[src/rtl/reversible_serial_unadder_pkg.sv]
// reversible_serial_unadder_pkg: shared FSM encoding and sizing helper for the reversible unadder.
package reversible_serial_unadder_pkg;
    typedef enum logic [1:0] {IDLE = 2'd0, RUN = 2'd1, DONE = 2'd2} state_t;
    function automatic int digit_count(input int width, input int digit);
        return width / digit;
    endfunction
endpackage

[src/rtl/feynman_gate.sv]
// feynman_gate: reversible CNOT, control passes through and the target is XORed with it.
module feynman_gate (
    input  logic ctrl_i,
    input  logic tgt_i,
    output logic ctrl_o,
    output logic tgt_o
);
    assign ctrl_o = ctrl_i;
    assign tgt_o  = ctrl_i ^ tgt_i;
endmodule

[src/rtl/fredkin_gate.sv]
// fredkin_gate: reversible controlled swap, x and y exchange places when ctrl is set.
module fredkin_gate (
    input  logic ctrl_i,
    input  logic x_i,
    input  logic y_i,
    output logic ctrl_o,
    output logic x_o,
    output logic y_o
);
    assign ctrl_o = ctrl_i;
    assign x_o    = ctrl_i ? y_i : x_i;
    assign y_o    = ctrl_i ? x_i : y_i;
endmodule

[src/rtl/unadder_slice.sv]
// unadder_slice: one bit of the uncompute chain, recovers a = s^b^c and regenerates the forward carry.
module unadder_slice (
    input  logic s_i,
    input  logic b_i,
    input  logic c_i,
    output logic a_o,
    output logic c_o
);
    logic c_p, x, x_p, unused_ctrl, unused_swap;
    feynman_gate u_x (.ctrl_i(c_i), .tgt_i(s_i), .ctrl_o(c_p), .tgt_o(x));
    feynman_gate u_a (.ctrl_i(x), .tgt_i(b_i), .ctrl_o(x_p), .tgt_o(a_o));
    // a^b set means the forward carry propagated c, otherwise it was generated/killed by b
    fredkin_gate u_c (
        .ctrl_i(x_p), .x_i(c_p), .y_i(b_i),
        .ctrl_o(unused_ctrl), .x_o(unused_swap), .y_o(c_o)
    );
endmodule

[src/rtl/reversible_serial_unadder.sv]
// reversible_serial_unadder: digit-serial recovery of A = Sum - B - Cin with carry-out self-check.
module reversible_serial_unadder #(
    parameter int WIDTH = 32,
    parameter int DIGIT = 4
) (
    input  logic             clk,
    input  logic             rst,
    input  logic             in_valid,
    output logic             in_ready,
    input  logic [WIDTH-1:0] sum_in,
    input  logic [WIDTH-1:0] b_in,
    input  logic             cin_in,
    input  logic             cout_in,
    output logic             out_valid,
    input  logic             out_ready,
    output logic [WIDTH-1:0] a_out,
    output logic             carry_mismatch
);
    import reversible_serial_unadder_pkg::*;
    localparam int N  = digit_count(WIDTH, DIGIT);
    localparam int CW = $clog2(N + 1);
    state_t state_q, state_d;
    logic [WIDTH-1:0] s_q, s_d, b_q, b_d, acc_q, acc_d, a_q, a_d;
    logic [CW-1:0] cnt_q, cnt_d;
    logic carry_q, carry_d, cout_q, cout_d, mis_q, mis_d;
    logic [DIGIT:0] c;
    logic [DIGIT-1:0] a_dig;
    assign c[0] = carry_q;
    for (genvar i = 0; i < DIGIT; i++) begin : g_slice
        unadder_slice u_slice (
            .s_i(s_q[i]), .b_i(b_q[i]), .c_i(c[i]), .a_o(a_dig[i]), .c_o(c[i+1])
        );
    end
    assign in_ready       = state_q == IDLE;
    assign out_valid      = state_q == DONE;
    assign a_out          = a_q;
    assign carry_mismatch = mis_q;
    always_comb begin
        state_d = state_q;
        s_d     = s_q;
        b_d     = b_q;
        acc_d   = acc_q;
        a_d     = a_q;
        cnt_d   = cnt_q;
        carry_d = carry_q;
        cout_d  = cout_q;
        mis_d   = mis_q;
        case (state_q)
            IDLE: if (in_valid) begin
                s_d     = sum_in;
                b_d     = b_in;
                cout_d  = cout_in;
                carry_d = cin_in;
                cnt_d   = '0;
                state_d = RUN;
            end
            RUN: begin
                // operands shift down so the slices always see the current digit at bit 0
                s_d     = s_q >> DIGIT;
                b_d     = b_q >> DIGIT;
                acc_d   = (acc_q >> DIGIT) | (WIDTH'(a_dig) << (WIDTH - DIGIT));
                carry_d = c[DIGIT];
                cnt_d   = cnt_q + CW'(1);
                if (cnt_q == CW'(N - 1)) begin
                    a_d     = acc_d;
                    mis_d   = c[DIGIT] != cout_q;
                    state_d = DONE;
                end
            end
            DONE: if (out_ready) state_d = IDLE;
            default: state_d = IDLE;
        endcase
    end
    always_ff @(posedge clk) begin
        if (rst) begin
            state_q <= IDLE;
            s_q     <= '0;
            b_q     <= '0;
            acc_q   <= '0;
            a_q     <= '0;
            cnt_q   <= '0;
            carry_q <= 1'b0;
            cout_q  <= 1'b0;
            mis_q   <= 1'b0;
        end else begin
            state_q <= state_d;
            s_q     <= s_d;
            b_q     <= b_d;
            acc_q   <= acc_d;
            a_q     <= a_d;
            cnt_q   <= cnt_d;
            carry_q <= carry_d;
            cout_q  <= cout_d;
            mis_q   <= mis_d;
        end
    end
endmodule

[config.mk]
export PLATFORM = asap7
export DESIGN_NAME = reversible_serial_unadder
export DESIGN_NICKNAME = d
export VERILOG_FILES = /design/src/rtl/reversible_serial_unadder_pkg.sv /design/src/rtl/feynman_gate.sv /design/src/rtl/fredkin_gate.sv /design/src/rtl/unadder_slice.sv /design/src/rtl/reversible_serial_unadder.sv
export SDC_FILE = /design/constraint.sdc
export NUM_CORES = 1
export LEC_CHECK = 0
export BUFFER_PORTS_ARGS = -buffer_cell BUFx2_ASAP7_75t_R
export CAP_MARGIN = 20
export CELL_PAD_IN_SITES_DETAIL_PLACEMENT = 2
export CELL_PAD_IN_SITES_GLOBAL_PLACEMENT = 2
export CORE_MARGIN = 0.75
export CORE_UTILIZATION = 39
export CORNER = BC
export CTS_CLUSTER_SIZE = 16
export DETAILED_ROUTE_END_ITERATION = 10
export GPL_TIMING_DRIVEN = 0
export PLACE_DENSITY = 0.82
export SLEW_MARGIN = 20
export SYNTH_ARGS = -nofsm -noshare
export SYNTH_HDL_FRONTEND = slang
export SYNTH_SLANG_ARGS = --single-unit
[constraint.sdc]
# times in ps, capacitances in fF
create_clock -name clk -period 423 [get_ports clk]
set_input_delay 84.6 -clock clk [delete_from_list [all_inputs] [get_ports clk]]
set_output_delay 84.6 -clock clk [all_outputs]
set_load 2 [all_outputs]
# Word level (Yosys, flattened, before mapping)
# Cells that the tools add are included.
# classes
n_eq_ne,7
n_bitwise,9
muxes,16
addsub,1
n_reduce_logical,6
# op_table
cell,count
32-bit one-hot mux with 2 select lines,2
32-bit two-way mux,2
28-bit by 32-bit OR with 32-bit output,1
4-bit one-hot mux with 2 select lines,1
1-bit bitwise XOR,8
2-bit two-way mux,3
2-bit one-hot mux with 3 select lines,1
2-bit AND reduction,3
1-bit two-way mux,5
"4-bit by 1-bit adder with 4-bit output, second input constant",1
"4-bit by 3-bit equality test with 1-bit output, second input constant",1
4-bit two-way mux,1
"2-bit != test, second input constant",2
3-bit AND reduction,1
"2-bit by 1-bit equality test with 1-bit output, second input constant",1
"2-bit equality test, second input constant",1
2-bit zero test,1
"2-bit by 1-bit != test with 1-bit output, second input constant",1
1-bit one-hot mux with 2 select lines,1
2-bit nonzero test,1
1-bit != test,1
# totals
input_bits,70
output_inout_bits,35
elab_cells,48
ff_bits,137

# Depth between registers and ports, before layout
# depth
depth_word,9
mapped_depth,9
mapped_depth_nobuf,9

# Cells and area by module
# Synthesis repeated with hierarchy kept, for this count alone.
# unflattened
cells_unflattened,653
area_unflattened_um2,91.067
# by_module_without_submodules
module,cells_per_inst,instances,area_per_inst_um2,seq_area_each_um2
reversible_serial_unadder,613,1,87.101,38.783
feynman_gate,2,8,0.248,0.000
fredkin_gate,6,4,0.496,0.000

# Least setup slack after synthesis
# OpenSTA, ideal clock, no wires.
# synth_timing
path_type,register -> register
startpoint,reg s_q[0]
endpoint,"reg mis_q, in the netlist carry_mismatch"
synth_period_minus_slack_ps,218.9
n_path_buf,0
path_stages_with_launch,10
t_arrival_ps,203.6
setup_time_ps,15.4
setup_slack_ps,204.1
required_ps,407.6
path_cell_list,DFFHQNx1 INVx1 FAx1 FAx1 INVx1 FAx1 FAx1 XOR2x2 OR3x1 NAND2x2
# synth_between
elab_chain_cells,9
# synth_rtl
element,line,text
from (decl),reversible_serial_unadder.sv:23,"logic [WIDTH-1:0] s_q, s_d, b_q, b_d, acc_q, acc_d, a_q, a_d;"
from (signal assigned),reversible_serial_unadder.sv:77,s_q <= '0;
from (signal assigned),reversible_serial_unadder.sv:87,s_q <= s_d;
1-bit bitwise XOR (*),feynman_gate.sv:9,assign tgt_o = ctrl_i ^ tgt_i;
1-bit two-way mux (*),fredkin_gate.sv:12,assign y_o = ctrl_i ? x_i : y_i;
1-bit bitwise XOR,feynman_gate.sv:9,
1-bit two-way mux (*),fredkin_gate.sv:12,
1-bit bitwise XOR,feynman_gate.sv:9,
1-bit two-way mux (*),fredkin_gate.sv:12,
1-bit bitwise XOR,feynman_gate.sv:9,
1-bit two-way mux (*),fredkin_gate.sv:12,
1-bit != test (*),reversible_serial_unadder.sv:66,mis_d = c[DIGIT] != cout_q;
to (signal assigned),reversible_serial_unadder.sv:94,mis_q <= mis_d;
to (decl),reversible_serial_unadder.sv:25,"logic carry_q, carry_d, cout_q, cout_d, mis_q, mis_d;"
# Every way passes the cells marked *; elsewhere a longest branch is shown, timed or not.
# A chain may end at the register's enable or synchronous reset.

# Worst setup path after layout
# layout_timing
startpoint,reg state_q[1]
endpoint,out in_ready
# layout_between
elab_chain_cells,1
# layout_rtl
element,line,text
from (decl),reversible_serial_unadder.sv:22,"state_t state_q, state_d;"
from (signal assigned),reversible_serial_unadder.sv:86,state_q <= state_d;
2-bit zero test,reversible_serial_unadder.sv:34,assign in_ready = state_q == IDLE;
to (decl),reversible_serial_unadder.sv:9,"output logic in_ready,"
# No other way between the ends.

==> results.tsv <==
stage	metric	value	unit
synth	Yosys top cell area share	0.441	
synth	Syn. warnings	1	
finish	antenna fix cells	0	
die	core box area	222	sq um
drt	drt wl/cell	2.28	um
place	RePlAce Congestion	0.561	
global_routing	Tot GR Track Use	0.0923	
synth	syn nets	696	
synth	Synth area leader	DFFHQNx1	
global_routing	GRT overflow	0	
clocking	Setup Buffers After CTS	0	
die	die width	16.5	um
clocking	Clock Path Buffers	2	
clocking	CTS clock-pin slew for the worst setup and hold paths	12	ps
drt	M2 wire length	804	um
synth	Syn Inst Count	622	
drt	wire length on M4	105	um
worst_hold_path	Hold Path Origin	b_in[2]	
drt	final WL	1.98	mm
timing	Slew @ Worst Pin	54.2	ps
clocking	CTS Buf Count	17	
finish	# fillers	1385	
finish	fin util	0.472	
clocking	H-tree levels	4	
drt	Residual DRC	0	
place	PortBufs	103	
clocking	clock sink total	133	
drt	Vias/cell	6.98	
finish	layout cell share with drive strength beyond 1	0.443	
drt	Vias	6052	
synth	Post-Syn Area per Cell	0.141	sq um
global_routing	largest net degree at the start of global routing	17	
status	status	completed	
timing	Setup-failing EPs final	0	
timing	max_slew headroom	0.830	
drt	number of DRC markers in iteration 0	108	
die	die area	273	sq um
setup_path	Setup CP Type	flip-flop to output port	
timing	Final period util	0.662	
synth	sequential cell area fraction in the yosys report	0.441	
clocking	Clock Root Buffer	BUFx4	
place	detailed placement HPWL	1.50	mm
worst_hold_path	Hold Crit Class	input pin to flip-flop	
finish	fin nets	818	
run	max-cap violations	0	
timing	Hold Worst Slack	41.8	ps
power_and_ir_drop	Power Density	12700	nW/um^2
setup_path	crit path launch	state_q[1]	
clocking	cts repair resizes	0	
synth	synth unique cells	26	
die	row count	55	
global_routing	vias in the first global route	6286	
finish	Syn-to-layout area delta	19.4	%
setup_path	Req. time, crit path	338	ps
synth	FF+latch count, synth	133	
timing	RSZ-0062 raised after global routing	false	
power_and_ir_drop	VDD IR-drop max	0.00371	V
drt	M3 routed WL	1.02	mm
finish	most frequent cells in the layout	147 x BUFx2, 133 x DFFHQNx1, 86 x NAND2x1	
global_routing	first-pass GRT wire length	3.15	mm
setup_path	Critical Path Source Type	flip-flop	
place	DP Cell Count	835	
die	Starting Density	0.395	
clocking	CTS tree	built	
drt	Initial DRT Pass Iterations	3	
drt	Routed Antenna Nets	0	
finish	commonest non-fill, non-tap cell in the layout	BUFx2	
setup_path	CP Capture Type	output port	
timing	max-slew violations	0	
die	Vert. Die Dim	16.5	um
setup_path	arrival time worst endpoint	196	ps
synth	mapped cell area	87.8	sq um
power_and_ir_drop	P_leak	62.3	nW
timing	skew final	3.51	ps
timing	Max Freq	3570	MHz
clocking	clock latency on the worst-skew pair	62	ps
timing	min Tclk post-route	280	ps
setup_path	worst reg2reg startpoint	carry_q	
synth	leading post-synthesis cells by cell area	DFFHQNx1 44%, AOI221x1 13%, NAND2x1 8.6%, OA211x2 8.2%, OA21x2 6.9%	
timing	final setup TNS	0	ps
die	io pins	105	
timing	Final Hold Viols	0	
clocking	Post-CTS Hold Buffers	0	
finish	Layout Cells excl Fill	867	
setup_path	critical path peak fanout	10	
-- metrics by stage --
stage | power (mW) | instance area (sq um) | setup WS [ps]
after floorplan | 0.694 | 87.8 | 204
after global placement | 0.731 | 98.6 | 186
after detailed placement | 0.735 | 98.6 | 185
after CTS | 1.33 | 105 | 141
after global routing | 1.36 | 105 | 136
final | 1.33 | 105 | 143
-- state kept, by name, summed over array words and instances (netlist names) --
| signal | flops |
|---|---|
| s_q | 32 |
| carry_mismatch | 1 |
| cnt_q | 4 |
| b_q | 32 |
| carry_q | 1 |
| state_q | 2 |
| cout_q | 1 |
| a_out | 32 |
| acc_q | 28 |
-- final cells by class --
cell class / instances / area, sq um / area share
Timing Repair Buffer: 103 / 7.51 / 0.0716
Clock inverter: 6 / 0.496 / 0.00473
Clock buffer: 26 / 5.85 / 0.0557
Tap cell: 110 / 3.21 / 0.0306
Sequential cell: 133 / 38.8 / 0.370
Inverter: 82 / 3.62 / 0.0345
Buffer: 58 / 4.78 / 0.0456
Multi-Input combinational cell: 349 / 40.7 / 0.388
-- worst paths after layout --
path | end | slack [ps] | cells after the start
setup / recovery | in_ready | 143 | 4
hold / removal | b_q[2] | 42 | 3
setup reg to reg | carry_mismatch | 189 | 8
hold reg to reg | b_q[20] | 42 | 1
-- critical path: stages (launching register included) --
cell	delay (ps)
DFFHQNx1	34
BUFx3	21
BUFx2	26
AND2x2	27
BUFx2	21
-- report_power, final --
part	switching (mW)	internal, mW
Sequential	0.0192	0.516
Combinational	0.0991	0.0863
Clock	0.207	0.399
Total	0.325	1.00
-- synth_stat cells --
master / number
XOR2x2: 1
AOI211x1: 1
OAI21x1: 2
DFFHQNx1: 133
INVx1: 81
BUFx3: 10
FAx1: 4
AOI221x1: 54
AND3x1: 3
AO21x1: 30
NOR2x1: 6
AND2x2: 15
OA21x2: 59
AOI21x1: 2
OR3x1: 9
BUFx12f: 1
INVx3: 1
BUFx2: 44
NAND2x1: 86
OR2x2: 2
AND5x1: 1
OR4x1: 1
BUFx6f: 3
OA211x2: 62
AO32x1: 9
NAND2x2: 2
-- per-layer routing --
| metal | track usage | part of all wire | up-vias |
|---|---|---|---|
| M1 | - | - | 2398 |
| M6 | 0 | 0 | 0 |
| M2 | 0.198 | 0.41 | 3367 |
| M4 | 0.0260 | 0.053 | 64 |
| M3 | 0.201 | 0.52 | 223 |
| M7 | 0 | 0 | - |
| M5 | 0.0206 | 0.024 | 0 |
-- cell families after synthesis --
logic type      share of synthesized area
xor+xnor                          0.00183
fa+ha+maj                         0.00929
simple gates                        0.126
buf+inv                            0.0956
compound gates                      0.325
flops                               0.441
No activity file was read; power rests on OpenSTA's default activity.
